===== src/rtl/cmul_ctrl.sv =====
// Sequencing controller for a shared-multiplier complex product (ar+j*ai)*(br+j*bi).
// Four partial products go through one multiplier, combined into Pr and Pi.
module cmul_ctrl #(
  parameter int DW = 12
) (
  input  logic          i_clk,
  input  logic          i_rst,
  input  logic          i_in_valid,
  output logic          o_in_ready,
  input  logic [DW-1:0] i_ar_in,
  input  logic [DW-1:0] i_ai_in,
  input  logic [DW-1:0] i_br_in,
  input  logic [DW-1:0] i_bi_in,
  output logic [DW-1:0] o_ar,
  output logic [DW-1:0] o_ai,
  output logic [DW-1:0] o_br,
  output logic [DW-1:0] o_bi,
  output logic          o_a_sel,
  output logic          o_b_sel,
  output logic          o_pp1_ce,
  output logic          o_pp2_ce,
  output logic          o_add,
  output logic          o_pr_ce,
  output logic          o_pi_ce,
  output logic          o_out_valid,
  input  logic          i_out_ready,
  output logic          o_busy,
  output logic [15:0]   o_op_count
);

  // state | meaning
  // IDLE  | waiting for operands, in_ready high
  // S1    | PP1 := ar*br
  // S2    | PP2 := ai*bi
  // S3    | Pr := PP1-PP2, and PP1 := ar*bi in the same cycle
  // S4    | PP2 := ai*br
  // S5    | Pi := PP1+PP2
  // DONE  | result held until out_ready
  typedef enum logic [2:0] {
    IDLE = 3'd0,
    S1   = 3'd1,
    S2   = 3'd2,
    S3   = 3'd3,
    S4   = 3'd4,
    S5   = 3'd5,
    DONE = 3'd6
  } state_t;

  state_t r_state;
  state_t w_next;

  logic [DW-1:0] r_ar, r_ai, r_br, r_bi;
  logic [15:0]   r_op_count;

  always_ff @(posedge i_clk) begin
    if (i_rst) r_state <= IDLE;
    else       r_state <= w_next;
  end

  // Operands are only captured on the IDLE handshake, so they hold through DONE.
  always_ff @(posedge i_clk) begin
    if (i_rst) begin
      r_ar <= '0;
      r_ai <= '0;
      r_br <= '0;
      r_bi <= '0;
    end else if (r_state == IDLE && i_in_valid) begin
      r_ar <= i_ar_in;
      r_ai <= i_ai_in;
      r_br <= i_br_in;
      r_bi <= i_bi_in;
    end
  end

  always_ff @(posedge i_clk) begin
    if (i_rst)                               r_op_count <= '0;
    else if (r_state == DONE && i_out_ready) r_op_count <= r_op_count + 16'd1;
  end

  always_comb begin
    w_next      = r_state;
    o_in_ready  = 1'b0;
    o_a_sel     = 1'b0;
    o_b_sel     = 1'b0;
    o_pp1_ce    = 1'b0;
    o_pp2_ce    = 1'b0;
    o_add       = 1'b0;
    o_pr_ce     = 1'b0;
    o_pi_ce     = 1'b0;
    o_out_valid = 1'b0;
    o_busy      = 1'b1;
    case (r_state)
      IDLE: begin
        o_in_ready = 1'b1;
        o_busy     = 1'b0;
        if (i_in_valid) w_next = S1;
      end
      S1: begin
        o_pp1_ce = 1'b1;
        w_next   = S2;
      end
      S2: begin
        o_a_sel  = 1'b1;
        o_b_sel  = 1'b1;
        o_pp2_ce = 1'b1;
        w_next   = S3;
      end
      // PR samples the pre-edge PP1/PP2 while PP1 is reloaded.
      S3: begin
        o_add    = 1'b1;
        o_pr_ce  = 1'b1;
        o_b_sel  = 1'b1;
        o_pp1_ce = 1'b1;
        w_next   = S4;
      end
      S4: begin
        o_a_sel  = 1'b1;
        o_pp2_ce = 1'b1;
        w_next   = S5;
      end
      S5: begin
        o_pi_ce = 1'b1;
        w_next  = DONE;
      end
      DONE: begin
        o_out_valid = 1'b1;
        if (i_out_ready) w_next = IDLE;
      end
      default: w_next = IDLE;
    endcase
  end

  assign o_ar       = r_ar;
  assign o_ai       = r_ai;
  assign o_br       = r_br;
  assign o_bi       = r_bi;
  assign o_op_count = r_op_count;

endmodule


===== config.mk =====
export PLATFORM = asap7
export DESIGN_NAME = cmul_ctrl
export DESIGN_NICKNAME = d
export VERILOG_FILES = /design/src/rtl/cmul_ctrl.sv
export SDC_FILE = /design/constraint.sdc
export NUM_CORES = 1
export LEC_CHECK = 0
export BUFFER_PORTS_ARGS = -buffer_cell BUFx2_ASAP7_75t_R
export CORE_MARGIN = 1
export CORE_UTILIZATION = 42
export CORNER = TC
export CTS_CLUSTER_DIAMETER = 25
export DETAILED_ROUTE_END_ITERATION = 12
export HOLD_SLACK_MARGIN = 8.0
export PLACE_DENSITY_LB_ADDON = 0.12
export SLEW_MARGIN = 25
export SYNTH_ARGS = -nofsm -noshare
export SYNTH_HDL_FRONTEND = slang
export SYNTH_SLANG_ARGS = --single-unit
export TNS_END_PERCENT = 5

===== constraint.sdc =====
# times in ps, capacitances in fF
create_clock -name i_clk -period 240 [get_ports i_clk]
set_input_delay 36 -clock i_clk [delete_from_list [all_inputs] [get_ports i_clk]]
set_output_delay 36 -clock i_clk [all_outputs]
set_load 0.5 [all_outputs]

===== asap7_excerpts/config.mk =====
# Some lines of asap7/config.mk
# The design's config.mk overrides what is set with ?=.
export DONT_USE_CELLS          = *x1p*_ASAP7* *xp*_ASAP7*
export DONT_USE_CELLS          += SDF* ICG*
export IO_PLACER_H             ?= M4
export IO_PLACER_V             ?= M5
export PLACE_DENSITY ?= 0.60
export MIN_ROUTING_LAYER       ?= M2
export MIN_CLK_ROUTING_LAYER   ?= M4
export MAX_ROUTING_LAYER       ?= M7

===== asap7_excerpts/tech.lef =====
# Some lines of asap7/lef/asap7_tech_1x_201209.lef
LAYER M1
  TYPE ROUTING ;
  DIRECTION VERTICAL ;
  PITCH 0.036 ;
  WIDTH 0.018 ;
END M1
LAYER M2
  TYPE ROUTING ;
  DIRECTION HORIZONTAL ;
  WIDTH 0.018 ;
  PITCH 0.045 0.036 ;
END M2
LAYER M3
  TYPE ROUTING ;
  DIRECTION VERTICAL ;
  PITCH 0.036 ;
  WIDTH 0.018 ;
END M3
LAYER M4
  TYPE ROUTING ;
  DIRECTION HORIZONTAL ;
  PITCH 0.048 ;
  WIDTH 0.024 ;
END M4
LAYER M5
  TYPE ROUTING ;
  DIRECTION VERTICAL ;
  PITCH 0.048 ;
  WIDTH 0.024 ;
END M5
LAYER M6
  TYPE ROUTING ;
  DIRECTION HORIZONTAL ;
  PITCH 0.064 ;
  WIDTH 0.032 ;
END M6
LAYER M7
  TYPE ROUTING ;
  DIRECTION VERTICAL ;
  PITCH 0.064 ;
  WIDTH 0.032 ;
  TYPE ROUTING ;
  DIRECTION VERTICAL ;
END M7
# Some lines of asap7/lef/asap7sc7p5t_28_R_1x_220121a.lef
SITE asap7sc7p5t
  CLASS CORE ;
  SIZE 0.054 BY 0.270 ;
END asap7sc7p5t

===== asap7_excerpts/setRC.tcl =====
# Some lines of asap7/setRC.tcl
# Resistance in kohm and capacitance in fF, per um of wire. Final timing uses extracted values instead.
set_layer_rc -layer M2 -resistance 4.62311E-02 -capacitance 1.84542E-01
set_layer_rc -layer M3 -resistance 3.63251E-02 -capacitance 1.53955E-01
set_layer_rc -layer M4 -resistance 2.03083E-02 -capacitance 1.89434E-01
set_layer_rc -layer M5 -resistance 1.93005E-02 -capacitance 1.71593E-01
set_layer_rc -layer M6 -resistance 1.18619E-02 -capacitance 1.76146E-01
set_layer_rc -layer M7 -resistance 1.25311E-02 -capacitance 1.47030E-01
set_wire_rc -signal -resistance 3.23151E-02 -capacitance 1.73323E-01
set_wire_rc -clock -resistance 5.13971E-02 -capacitance 1.44549E-01

===== asap7_excerpts/cells.lib =====
/* An excerpt, not the whole library; the values are those that the flow read. Cells: for some kinds
   of gate, the type with the most instances after synthesis of the first run. It also covers part
   of the worst setup path after synthesis of the first run. Some of that path's arcs have their
   delay table, in full. All files have the units and conditions of the first. Other cells,
   attributes and tables are omitted. */
/* asap7/lib/NLDM/asap7sc7p5t_AO_RVT_TT_nldm_211120.lib.gz */
library (asap7sc7p5t_AO_RVT_TT_nldm_211120) {
  delay_model : table_lookup;
  capacitive_load_unit (1,ff);
  leakage_power_unit : "1pW";
  time_unit : "1ps";
  voltage_unit : "1V";
  input_threshold_pct_fall : 50;
  input_threshold_pct_rise : 50;
  nom_temperature : 25;
  nom_voltage : 0.7;
  output_threshold_pct_fall : 50;
  output_threshold_pct_rise : 50;
  slew_lower_threshold_pct_fall : 10;
  slew_lower_threshold_pct_rise : 10;
  slew_upper_threshold_pct_fall : 90;
  slew_upper_threshold_pct_rise : 90;
  operating_conditions (PVT_0P7V_25C) {
    process : 1;
    temperature : 25;
    voltage : 0.7;
  }
  lu_table_template (delay_template_7x7_x1) {
    variable_1 : input_net_transition;
    variable_2 : total_output_net_capacitance;
  }
  cell (AO21x1_ASAP7_75t_R) {
    area : 0.08748;
    leakage_power () {
      value : 121.333;
    }
    pin (Y) {
      direction : output;
      function : "(A1 * A2) + (B)";
    }
    pin (A1) {
      direction : input;
      capacitance : 0.556025;
    }
    pin (A2) {
      direction : input;
      capacitance : 0.57002;
    }
    pin (B) {
      direction : input;
      capacitance : 0.570737;
    }
  }
  cell (AOI21x1_ASAP7_75t_R) {
    area : 0.11664;
    pin (Y) {
      direction : output;
      function : "(!A1 * !B) + (!A2 * !B)";
      timing () {
        related_pin : "A2";
        timing_sense : negative_unate;
        timing_type : combinational;
        cell_rise (delay_template_7x7_x1) {
          index_1 ("5, 10, 20, 40, 80, 160, 320");
          index_2 ("0.36, 0.72, 1.44, 2.88, 5.76, 11.52, 23.04");
          values ( \
            "8.81627, 10.2534, 13.0825, 18.6841, 29.846, 52.1161, 96.6249", \
            "10.205, 11.6247, 14.4887, 20.0967, 31.2791, 53.5571, 98.0454", \
            "12.4691, 14.1163, 17.1697, 22.8172, 33.9947, 56.2696, 100.784", \
            "15.6743, 17.6764, 21.3561, 27.8388, 39.3208, 61.6117, 106.311", \
            "20.0445, 22.7222, 27.3163, 35.4464, 48.9634, 72.4076, 117.14", \
            "26.1347, 29.6034, 35.6474, 46.218, 63.007, 91.2883, 138.723", \
            "35.3782, 39.8761, 47.9934, 61.3944, 83.2175, 118.549, 175.997" \
          );
        }
      }
    }
    pin (A1) {
      direction : input;
      capacitance : 1.11252;
    }
    pin (A2) {
      direction : input;
      capacitance : 0.963289;
    }
    pin (B) {
      direction : input;
      capacitance : 1.13437;
    }
  }
}
/* asap7/lib/NLDM/asap7sc7p5t_INVBUF_RVT_TT_nldm_220122.lib.gz */
library (asap7sc7p5t_INVBUF_RVT_TT_nldm_211120) {
  cell (INVx1_ASAP7_75t_R) {
    area : 0.04374;
    leakage_power () {
      value : 51.1588;
    }
    pin (Y) {
      direction : output;
      function : "!A";
    }
    pin (A) {
      direction : input;
      capacitance : 0.619928;
    }
  }
}
/* asap7/lib/NLDM/asap7sc7p5t_OA_RVT_TT_nldm_211120.lib.gz */
library (asap7sc7p5t_OA_RVT_TT_nldm_211120) {
  cell (OA211x2_ASAP7_75t_R) {
    area : 0.11664;
    leakage_power () {
      value : 158.446;
    }
    pin (Y) {
      direction : output;
      function : "(A1 * B * C) + (A2 * B * C)";
    }
    pin (A1) {
      direction : input;
      capacitance : 0.488092;
    }
    pin (A2) {
      direction : input;
      capacitance : 0.516908;
    }
    pin (B) {
      direction : input;
      capacitance : 0.393812;
    }
    pin (C) {
      direction : input;
      capacitance : 0.404454;
    }
  }
}
/* asap7/lib/NLDM/asap7sc7p5t_SEQ_RVT_TT_nldm_220123.lib */
library (asap7sc7p5t_SEQ_RVT_TT_nldm_220123) {
  lu_table_template (delay_template_7x7) {
    variable_1 : input_net_transition;
    variable_2 : total_output_net_capacitance;
  }
  cell (DFFHQNx1_ASAP7_75t_R) {
    area : 0.2916;
    leakage_power () {
      value : 229.737;
    }
    pin (QN) {
      direction : output;
      function : "IQN";
      timing () {
        related_pin : "CLK";
        timing_sense : non_unate;
        timing_type : rising_edge;
        cell_fall (delay_template_7x7) {
          index_1 ("5, 10, 20, 40, 80, 160, 320");
          index_2 ("0.72, 1.44, 2.88, 5.76, 11.52, 23.04, 46.08");
          values ( \
            "45.3965, 50.6291, 58.9449, 71.3712, 92.0028, 130.155, 205.035", \
            "47.1353, 52.3665, 60.6831, 73.1098, 93.7363, 131.906, 206.78", \
            "50.4067, 55.6394, 63.9543, 76.3841, 97.0178, 135.181, 210.049", \
            "56.0443, 61.2689, 69.5821, 82.014, 102.663, 140.816, 215.688", \
            "63.7522, 69.0054, 77.3232, 89.7627, 110.403, 148.556, 223.446", \
            "74.2208, 79.4393, 87.7537, 100.194, 120.85, 159.017, 233.905", \
            "88.24, 93.4425, 101.744, 114.199, 134.848, 173.039, 247.907" \
          );
        }
      }
    }
    pin (CLK) {
      direction : input;
      capacitance : 0.474736;
    }
    pin (D) {
      direction : input;
      capacitance : 0.558822;
    }
    ff (IQN,IQNN) {
      clocked_on : "CLK";
      next_state : "!D";
    }
  }
}
/* asap7/lib/NLDM/asap7sc7p5t_SIMPLE_RVT_TT_nldm_211120.lib.gz */
library (asap7sc7p5t_SIMPLE_RVT_TT_nldm_211120) {
  lu_table_template (delay_template_7x7_x1) {
    variable_1 : input_net_transition;
    variable_2 : total_output_net_capacitance;
  }
  cell (OR2x2_ASAP7_75t_R) {
    area : 0.08748;
    pin (Y) {
      direction : output;
      function : "(A) + (B)";
      timing () {
        related_pin : "B";
        timing_sense : positive_unate;
        timing_type : combinational;
        cell_fall (delay_template_7x7_x1) {
          index_1 ("5, 10, 20, 40, 80, 160, 320");
          index_2 ("1.44, 2.88, 5.76, 11.52, 23.04, 46.08, 92.16");
          values ( \
            "22.7402, 26.1801, 31.8515, 41.8772, 60.9155, 98.477, 173.418", \
            "24.0987, 27.5225, 33.2169, 43.2571, 62.3079, 99.8879, 174.817", \
            "27.3217, 30.7461, 36.4453, 46.491, 65.5452, 103.114, 178.033", \
            "33.2661, 36.7419, 42.4701, 52.54, 71.5134, 109.112, 184.046", \
            "41.655, 45.286, 51.1951, 61.4608, 80.6826, 118.15, 193.069", \
            "53.1033, 57.0376, 63.2255, 73.6393, 92.5639, 130.781, 205.428", \
            "68.0405, 72.4828, 79.3239, 90.0236, 109.318, 146.76, 221.716" \
          );
        }
      }
    }
    pin (A) {
      direction : input;
      capacitance : 0.506717;
    }
    pin (B) {
      direction : input;
      capacitance : 0.520764;
    }
  }
}

# The excerpt's cells in the synthesized netlist of the first run
# synth_cells_by_type
cell_type	n	total_area_um2
INVx1	70	3.062
DFFHQNx1	67	19.537
AO21x1	55	4.811
OA211x2	49	5.715
OR2x2	5	0.437
AOI21x1	1	0.117
other types (24)	114	12.101
all cells	361	45.781

# Slew, load and delay along the worst setup path after synthesis of the first run
# No wires, ideal clock.
# synth_launch
kind	register to register
launch_clock_arrival_ps	0.0
# synth_path_arcs
cell_type	pins	edge_in_out	in_slew_ps	fanout	load_fF	cell_delay_ps	out_arrival_ps
DFFHQNx1	CLK -> QN	rise -> fall	0.0	5	3.78	61.1	61.1
OR4x2	A -> Y	fall -> fall	40.6	6	3.87	56.7	117.7
OR2x2	B -> Y	fall -> fall	26.1	3	1.63	29.6	147.3
OR5x1	E -> Y	fall -> fall	12.1	1	0.96	48.4	195.8
AOI21x1	A2 -> Y	fall -> rise	18.2	1	0.56	12.9	208.7
# synth_capture
arrival_time_ps	208.7
t_required_ps	219.4
slack_ps	10.7

==> results of run 1 <==
power by group through the flow:
stage               logic (mW)  registers, mW  clock network [mW]
finish                   0.206          0.374               0.332
global route             0.217          0.375               0.346
CTS                      0.200          0.374               0.335
detailed placement       0.179          0.390                   0
global placement         0.178          0.390                   0
floorplan                0.127          0.388                   0
sequential cells by signal (all words and copies together) (netlist names):
register / flops
o_br: 12
r_state: 3
o_op_count: 16
o_bi: 12
o_ai: 12
o_ar: 12
final cells by class:
class	instances	area [sq um]	share of cell area [%]
well taps	76	2.22	3.39
flip-flops and latches	67	19.6	29.9
repair buffers	223	17.2	26.2
clock buffers	15	2.49	3.81
inverters	73	3.35	5.12
multi-input cells	192	20.6	31.4
clock inverters	1	0.102	0.156
how the worst min path moves through the flow:
stage | to | slack (ps)
floorplan | o_op_count[12]$_SDFFE_PP0P_ | 31
global placement | o_op_count[12]$_SDFFE_PP0P_ | 57
detailed placement | o_op_count[12]$_SDFFE_PP0P_ | 58
CTS | o_ai[7]$_SDFFE_PP0P_ | 11
global route | o_ai[2]$_SDFFE_PP0P_ | 8
finish | o_ai[1]$_SDFFE_PP0P_ | 15
what timing repair did:
action | CTS | global route
pin swaps | 7 | 6
hold buffers | 50 | 21
endpoints found under the hold margin | 52 | 21
resized for setup | 19 | 3
setup buffers | 7 | 0
setup endpoints to repair | 11 | 24
kinds of logic (layout without fill, tap and decap cells):
kind of cell | after synthesis | in the layout | synth area share, %
AO/OA/AOI/OAI | 118 | 118 | 27.9
AND/OR/NAND/NOR | 72 | 72 | 16.0
flip-flops | 67 | 67 | 42.7
XOR/XNOR | 2 | 2 | 0.701
buffers and inverters | 102 | 312 | 12.8
layer usage:
layer	track usage [%]	vias up	routed length, um
M7	0	-	0
M6	0	0	0
M5	3.84	0	67
M4	2.95	90	101
M3	16.8	222	520
M2	18.3	2087	413
M1	-	1647	-
worst reg2reg max path, delay by kind of cell (launching register included):
family | cells | stage delay [ps]
buffers and inverters | 2 | 52
AO/OA/AOI/OAI | 1 | 26
flip-flops | 1 | 71
AND/OR/NAND/NOR | 2 | 99
cells in the mapped netlist (all sizes together):
library cell,n
NOR2,10
OR4,11
AND5,5
AOI21,1
AO21,57
OR3,6
OA211,49
OR5,6
AO31,6
NAND2,2
NOR3,1
XNOR2,2
DFFHQN,67
AND4,2
INV,73
OR2,5
AND2,10
OA21,5
AND3,14
BUF,29
metrics by stage:
step / instances / power (mW) / area (sq um)
4_1_cts: 626 / 0.909 / 63.8
3_3_place_gp: 555 / 0.568 / 56.8
3_5_place_dp: 555 / 0.569 / 56.8
5_1_grt: 647 / 0.938 / 65.5
2_1_floorplan: 361 / 0.515 / 45.8
6_report: 647 / 0.912 / 65.5
layout by cell type (no fill, tap or decap), types with 3 or more instances in the layout:
cell type / instances
BUFx3: 27
OR4x1: 9
AND3x1: 13
INVx2: 4
AO31x2: 6
NOR2x1: 10
OA21x2: 5
INVx1: 67
OR5x1: 6
BUFx6f: 7
AO21x1: 55
BUFx24: 3
BUFx2: 198
OR2x2: 5
AND2x2: 9
OR3x1: 6
DFFHQNx1: 66
OA211x2: 49
AND5x1: 3
==> reports/qor.yml, run 1 <==
worst_setup_path:
  path_class: "flop to output pin"
  critPathLaunch: "r_state[1]$_SDFFE_PP0P_"
  critical_path.most_common_cell: "BUFx3"
  reg2reg_from: "r_state[2]$_SDFFE_PP0P_"
  list_of_cells_traversed_by_the_critical_path: "BUFx3 -> INVx4 -> AND2x4 -> OA21x2 -> BUFx3"
  critical_path_buffers_and_inverters: 3
  r2r_slack_ps: -9
  worst-path-max-fanout: 4
  worst_setup_path_end: "o_a_sel"
  worst_r2r_path_depth: 5
  worst_setup_path_start_kind: "flop"
  cp_data_arrival_time_ps: 229
  critPathMaxStageDelay_ps: 67
  critical_path_cell_count: 5
  kind_of_cell_with_the_highest_combined_delay_on_the_critical_path: "flip-flops"
  worst_setup_path_end_kind: "output pin"
  regToRegEndpoint: "o_op_count[15]$_SDFFE_PP0P_"
  worstPathRequired_ps: 204
  cpMaxStageDelayCell: "DFFHQNx1"
timing:
  worst_hold_slack_ps: 14.8
  final.setup_skew_ps: 5.43
  timing.final.ws_setup_ps: -25.3
  report.final.setup_viol: 14
  pin_slew_with_the_least_headroom_to_its_limit_ps: 66.5
  finalHoldViolations: 0
  final_period_minus_worst_setup_slack_ps: 265
  maxSlewViolCount: 0
  rsz0062_at_grt: "yes"
  setup_tns_ps: -212
  max_freq_mhz: 3770
  final.period_utilization_pct: 111
  max_slew_margin_pct: 79.2
routing:
  routed_via_density: 6.25
  drc: 0
  drt-initial-drc-count: 58
  drtAntennaViolNets: 0
  detail_route.first_pass.iterations: 4
  detailroute.via_count: 4046
  route.final.wire_length_mm: 1.10
  detail_route.wl_per_cell_um: 1.70
clock_tree:
  cts.clk_slew.worst_paths_ps: 38
  cts_tree: "built"
  insertion_delay_of_the_later_clocked_pin_in_the_worst_skew_pair_ps: 64
  clock-root-buffer: "BUFx2"
  cts_buffer_depth: 2
  cts_bufs_inserted: 9
  cts-htree-levels: 3
  cts_sinks: 67
job:
  cap_viol_max_count: 0
grt:
  globalRouteOverflowTotal: 0
  grt_first_pass_wirelength_mm: 1.70
  vias_in_the_first_global_route: 3853
  grt_max_degree: 32
  global_route.usage.total_pct: 8.54
logic_synthesis:
  post-synth-top-area-fraction_pct: 42.7
  synth_area_leader_cell: "DFFHQNx1"
  synth.avg_cell_area_sq_um: 0.127
  total_nets_after_synthesis: 413
  synth_area_leaders: "DFFHQNx1, OA211x2, AO21x1, INVx1, BUFx2"
  netlist-cell-type-count: 30
  number_of_synthesized_register_bits: 67
  yosys_warnings: 1
  gate_count_of_the_mapped_netlist: 361
  synth_seq_area_share_pct: 42.7
  mappedNetlistArea_sq_um: 45.8
finish:
  area_growth_pct: 43.0
  drive_above_1_share_pct: 58.1
  layout.core_utilization_pct: 61.5
  insertedDiodeCount: 0
  fin_nets: 618
  layout.filler_cells: 589
placed_design:
  placement.setup.worst_slack_ps: 6.18
  gp_congestion: 0.516
  dp_hpwl_um: 784
  io_buffer_count: 125
floorplan:
  initial_core_util_pct: 43.0
  fp-row-count: 38
  die-area_sq_um: 155
  pin_count: 126
  coreArea_sq_um: 106
  floorplan.die.height_um: 12.4
  die_width_um: 12.4
pwr:
  cellLeakagePower_nw: 62.0
  p_seq_share_pct: 41.0
  p_clk_share_pct: 36.4
  p_sw_mw: 0.219
  powerDensity_nw_per_um2: 13900
  vdd.ir_drop.worst_uv: 7430
  comb_power_share_pct: 22.6
  netSwitchingFraction_pct: 24.0
  intPower_mw: 0.693
hold_path:
  hold-path-cell-count: 3
  hold_class: "primary input to flop"
  hp-start: "i_ai_in[1]"
status:
  run_status: "finished with violations"
  violations_in_the_final_reports: "setup timing"
(Power assumes the default switching activity.)
==> run 2: changes to the inputs <==
CELL_PAD_IN_SITES_DETAIL_PLACEMENT = 1   (was not set)
CELL_PAD_IN_SITES_GLOBAL_PLACEMENT = 1   (was not set)
CORE_UTILIZATION = 39   (was 42)
==> run 2 against run 1 <==
Count of clock-buffer cells in the layout increased by 1. The flow still finishes with violations (setup timing). Critical path depth decreased by 1. Sequential power about the same. Hold slack improved by 4.7 ps. Power about the same. Clock power decreased by 2%. Largest cell class unchanged.
==> reports/qor.yml, run 2 (synthesis results as in run 1) <==
status:
  run_status: "finished with violations"
  violations_in_the_final_reports: "setup timing"
timing:
  final.period_utilization_pct: 107  # -3.9 points
  final_period_minus_worst_setup_slack_ps: 256  # -9.32 ps
  worst_hold_slack_ps: 19.4  # +4.67 ps
  timing.final.ws_setup_ps: -16.0  # +9.32 ps
  setup_tns_ps: -103  # +109 ps
  maxSlewViolCount: 0  # unchanged
  rsz0062_at_grt: "yes"
  max_freq_mhz: 3910  # +3.6%
  report.final.setup_viol: 10  # -4
  max_slew_margin_pct: 73.9  # -5.3 points
  finalHoldViolations: 0  # unchanged
  pin_slew_with_the_least_headroom_to_its_limit_ps: 83.4  # +16.9 ps
  final.setup_skew_ps: 3.61  # -1.82 ps
worst_setup_path:
  kind_of_cell_with_the_highest_combined_delay_on_the_critical_path: "flip-flops"
  critical_path_cell_count: 4  # -1
  critical_path_buffers_and_inverters: 2  # -1
  cpMaxStageDelayCell: "DFFHQNx1"
  worst_setup_path_start_kind: "flop"
  worstPathRequired_ps: 204  # about the same
  worst-path-max-fanout: 4  # unchanged
  critical_path.most_common_cell: "BUFx3"
  worst_setup_path_end_kind: "output pin"
  list_of_cells_traversed_by_the_critical_path: "BUFx3 -> AND2x4 -> OA21x2 -> BUFx3"
  path_class: "flop to output pin"
  critPathMaxStageDelay_ps: 69  # +2 ps
  r2r_slack_ps: -7  # +2 ps
  cp_data_arrival_time_ps: 220  # -9 ps
  reg2reg_from: "r_state[2]$_SDFFE_PP0P_"
  worst_r2r_path_depth: 7  # +2
  critPathLaunch: "r_state[1]$_SDFFE_PP0P_"
routing:
  route.final.wire_length_mm: 1.22  # +10%
  routed_via_density: 6.39  # +2.1%
  detail_route.first_pass.iterations: 4  # unchanged
  detailroute.via_count: 4037  # -0.22%
  drtAntennaViolNets: 0  # unchanged
  drc: 0  # unchanged
  drt-initial-drc-count: 108  # +86%
  detail_route.wl_per_cell_um: 1.93  # +13%
floorplan:
  coreArea_sq_um: 114  # +6.9%
  fp-row-count: 39  # +2.6%
  initial_core_util_pct: 40.3  # -2.8 points
  die_width_um: 12.8  # +3.2%
  die-area_sq_um: 165  # +6.4%
  floorplan.die.height_um: 12.8  # +3.2%
  pin_count: 126  # unchanged
finish:
  fin_nets: 601  # -2.8%
  layout.core_utilization_pct: 57.0  # -4.6 points
  drive_above_1_share_pct: 56.5  # -1.6 points
  layout.cells.most_common: "BUFx2"
  final-instance-count-excl-fill: 632  # -2.3%
  layout.cells.most_common_list: "BUFx2, INVx1, DFFHQNx1, AO21x1, OA211x2"
  largest_register_ff_count: 16  # unchanged
  design_area_sq_um: 64.8  # -1.0%
  area_growth_pct: 41.5
  insertedDiodeCount: 0  # unchanged
  layout.filler_cells: 890  # +51%
grt:
  grt_first_pass_wirelength_mm: 1.94  # +14%
  vias_in_the_first_global_route: 4002  # +3.9%
  grt_max_degree: 49  # +53%
  globalRouteOverflowTotal: 0  # unchanged
  global_route.usage.total_pct: 9.12  # +0.57 points
clock_tree:
  cts.clk_slew.worst_paths_ps: 23  # -15 ps
  clock-root-buffer: "BUFx4"
  cts-htree-levels: 3  # unchanged
  cts_sinks: 67  # unchanged
  cts_tree: "built"
  cts_buffer_depth: 2  # unchanged
  cts_bufs_inserted: 9  # unchanged
  insertion_delay_of_the_later_clocked_pin_in_the_worst_skew_pair_ps: 62  # -2 ps
job:
  cap_viol_max_count: 0  # unchanged
placed_design:
  dpl_cell_area_sq_um: 57.0  # +0.41%
  io_buffer_count: 125  # unchanged
  placement.setup.worst_slack_ps: 5.03  # -1.15 ps
  dpl.cell_count: 557  # +0.36%
  gp_congestion: 0.534  # +3.3%
  dp_hpwl_um: 826  # +5.4%
pwr:
  powerDensity_nw_per_um2: 14100  # +1.0%
  vdd.ir_drop.worst_uv: 5550  # -25%
  report.power.total_mw: 0.912  # about the same
  cellLeakagePower_nw: 62.0  # about the same
hold_path:
  hold_class: "primary input to flop"
  hold-path-cell-count: 3  # unchanged
  hp-start: "i_ai_in[6]"
==> run 2: per-layer routing <==
layer	vias to the layer above	global-route usage (%)	wire [um]
M3	224	17.8	581
M6	0	0	0
M4	93	2.65	91
M2	2107	20.4	472
M1	1613	-	-
M7	-	0	0
M5	0	3.81	72
==> run 2: worst paths after layout <==
check,to
setup / recovery,o_a_sel
hold / removal,o_ai[6]$_SDFFE_PP0P_
hold reg to reg,o_op_count[15]$_SDFFE_PP0P_
setup reg to reg,o_op_count[13]$_SDFFE_PP0P_
==> run 2: final cells by class <==
type / count / area, sq um / share of cell area (%)
Tap cell: 78 / 2.27 / 3.51
Multi-Input combinational cell: 192 / 20.7 / 32.0
Inverter: 73 / 3.34 / 5.15
Clock buffer: 16 / 2.51 / 3.87
Sequential cell: 67 / 19.5 / 30.2
Timing Repair Buffer: 206 / 16.4 / 25.3
==> run 2: timing repair <==
action                                  CTS  global route
hold buffers                             50             0
endpoints found under the hold margin    49             0
pin swaps                                 6             1
setup buffers                             8             1
gates resized for setup                  17             5
endpoints found under the setup margin   10            24
==> run 2: tightest hold or removal path, delay by kind of cell <==
family / cells / cell delay, ps
buf+inv: 2 / 31
compound gates: 1 / 30
==> run 2: report_power, final <==
part / total, mW / switching (mW) / internal [mW]
Sequential: 0.376 / 0.00864 / 0.367
Clock: 0.325 / 0.121 / 0.204
Combinational: 0.212 / 0.0867 / 0.125
Total: 0.912 / 0.216 / 0.696
==> run 3: changes to the inputs <==
CORE_UTILIZATION = 42   (was 39)
clock period = 310 ps   (was 240 ps; I/O delays follow)
==> run 3 against run 2 <==
First-iteration DRC count shrank 31%. Count of clock-buffer cells in the layout shrank 2. Hold slack got worse by 5.9 ps. Largest cell class unchanged. Via count down 0.52%. Cell area fell by 6.2%. The run now ends clean. Die area fell by 6.0%. Global-route usage up 0.13 points. Non-clock buffer count shrank 18. Combinational power is 30% lower. Final cell count shrank 3.3%. Utilization up 0.14 points.
==> reports/qor.yml, run 3 (synthesis results as in run 1) <==
finish:
  insertedDiodeCount: 0  # unchanged
  layout.cells.most_common_list: "BUFx2, INVx1, DFFHQNx1, AO21x1, OA211x2"
  layout.cells.most_common: "BUFx2"
  largest_register_ff_count: 16  # unchanged
  drive_above_1_share_pct: 54.8  # -1.7 points
  area_growth_pct: 32.7
  final-instance-count-excl-fill: 611  # -3.3%
  layout.core_utilization_pct: 57.1  # +0.14 points
  layout.filler_cells: 844  # -5.2%
  fin_nets: 583  # -3.0%
  multi_input_comb_area_sq_um: 20.4  # -1.7%
  register_area_sq_um: 19.6  # +0.22%
floorplan:
  pin_count: 126  # unchanged
  fp-row-count: 38  # -2.6%
  initial_core_util_pct: 43.0  # +2.8 points
  die_width_um: 12.4  # -3.1%
  floorplan.die.height_um: 12.4  # -3.1%
  coreArea_sq_um: 106  # -6.5%
  die-area_sq_um: 155  # -6.0%
routing:
  drt-initial-drc-count: 75  # -31%
  route.final.wire_length_mm: 1.17  # -3.9%
  detail_route.first_pass.iterations: 3  # -1
  route.layer.m2.wl_um: 444  # -5.9%
  detail_route.wl_per_cell_um: 1.91  # -0.56%
  detailroute.via_count: 4016  # -0.52%
  dr_wl_m3_um: 548  # -5.7%
  detailroute.wirelength.m4_um: 103  # +13%
  routed_via_density: 6.57  # +2.9%
  drtAntennaViolNets: 0  # unchanged
  drc: 0  # unchanged
timing:
  max_slew_margin_pct: 63.3  # -11 points
  rsz0062_at_grt: "no"
  max_freq_mhz: 3380
  pin_slew_with_the_least_headroom_to_its_limit_ps: 118  # +34.1 ps
  maxSlewViolCount: 0  # unchanged
  final_period_minus_worst_setup_slack_ps: 296
  worst_hold_slack_ps: 13.6  # -5.86 ps
  setup_tns_ps: 0  # +103 ps
  report.final.setup_viol: 0  # -10
  finalHoldViolations: 0  # unchanged
  final.period_utilization_pct: 95.4
  final.setup_skew_ps: 5.88  # +2.27 ps
grt:
  grt_max_degree: 50  # +2.0%
  vias_in_the_first_global_route: 3957  # -1.1%
  global_route.usage.total_pct: 9.24  # +0.13 points
  grt_first_pass_wirelength_mm: 1.82  # -6.1%
  globalRouteOverflowTotal: 0  # unchanged
job:
  cap_viol_max_count: 0  # unchanged
clock_tree:
  clock-root-buffer: "BUFx2"
  cts_bufs_inserted: 9  # unchanged
  cts_sinks: 67  # unchanged
  cts_buffer_depth: 2  # unchanged
  cts-htree-levels: 3  # unchanged
  insertion_delay_of_the_later_clocked_pin_in_the_worst_skew_pair_ps: 63  # about the same
  cts_tree: "built"
  cts.clk_slew.worst_paths_ps: 34  # +11 ps
hold_path:
  hold_class: "primary input to flop"
pwr:
  cellLeakagePower_nw: 54.3  # -12%
  powerDensity_nw_per_um2: 9730  # -31%
  vdd.ir_drop.worst_uv: 3870  # -30%
worst_setup_path:
  path_class: "flop to output pin"
  kind_of_cell_with_the_highest_combined_delay_on_the_critical_path: "flip-flops"
  cp_data_arrival_time_ps: 249  # +29 ps
  worst_setup_path_end_kind: "output pin"
  cpMaxStageDelayCell: "DFFHQNx2"
  worst-path-max-fanout: 19  # +15
  worst_setup_path_start_kind: "flop"
  worstPathRequired_ps: 264  # +60 ps
  list_of_cells_traversed_by_the_critical_path: "AND3x1 -> BUFx4f -> INVx1 -> BUFx2"
  critPathMaxStageDelay_ps: 70  # +2 ps
  critical_path_buffers_and_inverters: 3  # +1
placed_design:
  io_buffer_count: 125  # unchanged
  dp_hpwl_um: 800  # -3.1%
  dpl.cell_count: 540  # -3.1%
  gp_congestion: 0.505  # -5.3%
status:
  run_status: "complete, no violations"
## run 3: changes by cell type in the layout (fill, tap and decap cells not counted), sizes merged
cell and delta:
BUF -20, INV +1
## run 3: path summary, 6_finish.rpt
path                            cells past startpoint                        start  slack, ps                          end
worst max register to register                      4   o_op_count[2]$_SDFFE_PP0P_         60  o_op_count[12]$_SDFFE_PP0P_
worst min-delay path                                3                        i_rst         14  o_op_count[12]$_SDFFE_PP0P_
worst max-delay path                                4      r_state[1]$_SDFFE_PP0P_         14                       o_busy
worst min register to register                      2  o_op_count[15]$_SDFFE_PP0P_         79  o_op_count[15]$_SDFFE_PP0P_
## run 3: cell type report
cell class / count / share of cell area [%]
multi-input cells: 192 / 33.6
well taps: 76 / 3.65
clock buffers: 14 / 2.04
inverters: 73 / 5.35
clock inverters: 1 / 0.120
repair buffers: 188 / 23.0
flip-flops and latches: 67 / 32.2
## run 3: report_power, final
part | switching [mW] | internal (mW) | leakage [nW] | total [mW]
combinational | 0.0639 | 0.0850 | 37.7 | 0.149
clock | 0.0899 | 0.0617 | 1.41 | 0.152
sequential | 0.00644 | 0.284 | 15.2 | 0.290
total | 0.160 | 0.431 | 54.3 | 0.591
## run 3: repair_timing
item                       in CTS  in global routing
hold endpoints to repair       39                 10
setup endpoints to repair       2                  2
resized for setup               3                  1
setup buffers                   5                  2
hold buffers                   39                 10
## run 3: worst register-to-register path, stage delays in order (launching register included)
cell and delay, ps:
DFFHQNx1 76, OR4x2 63, OR2x2 34, OR5x1 49, AOI21x1 14
## run 3: per-stage QoR
| step | setup slack (ps) | total power, mW | area (sq um) |
|---|---|---|---|
| final | 14.4 | 0.591 | 60.8 |
| after global routing | 0.678 | 0.609 | 60.8 |
| after CTS | 0.130 | 0.590 | 59.8 |
| after detailed placement | 53.4 | 0.437 | 55.2 |
| after global placement | 57.1 | 0.435 | 55.2 |
| after floorplan | 80.7 | 0.399 | 45.8 |
## run 3: layer usage
layer  up-vias  part of all wire (%)  track usage [%]
M1        1576                     -                -
M2        2130                    38             19.4
M3         227                    47             18.2
M4          83                   8.8             3.08
M5           0                   6.2             4.74
M6           0                     0                0
M7           -                     0                0
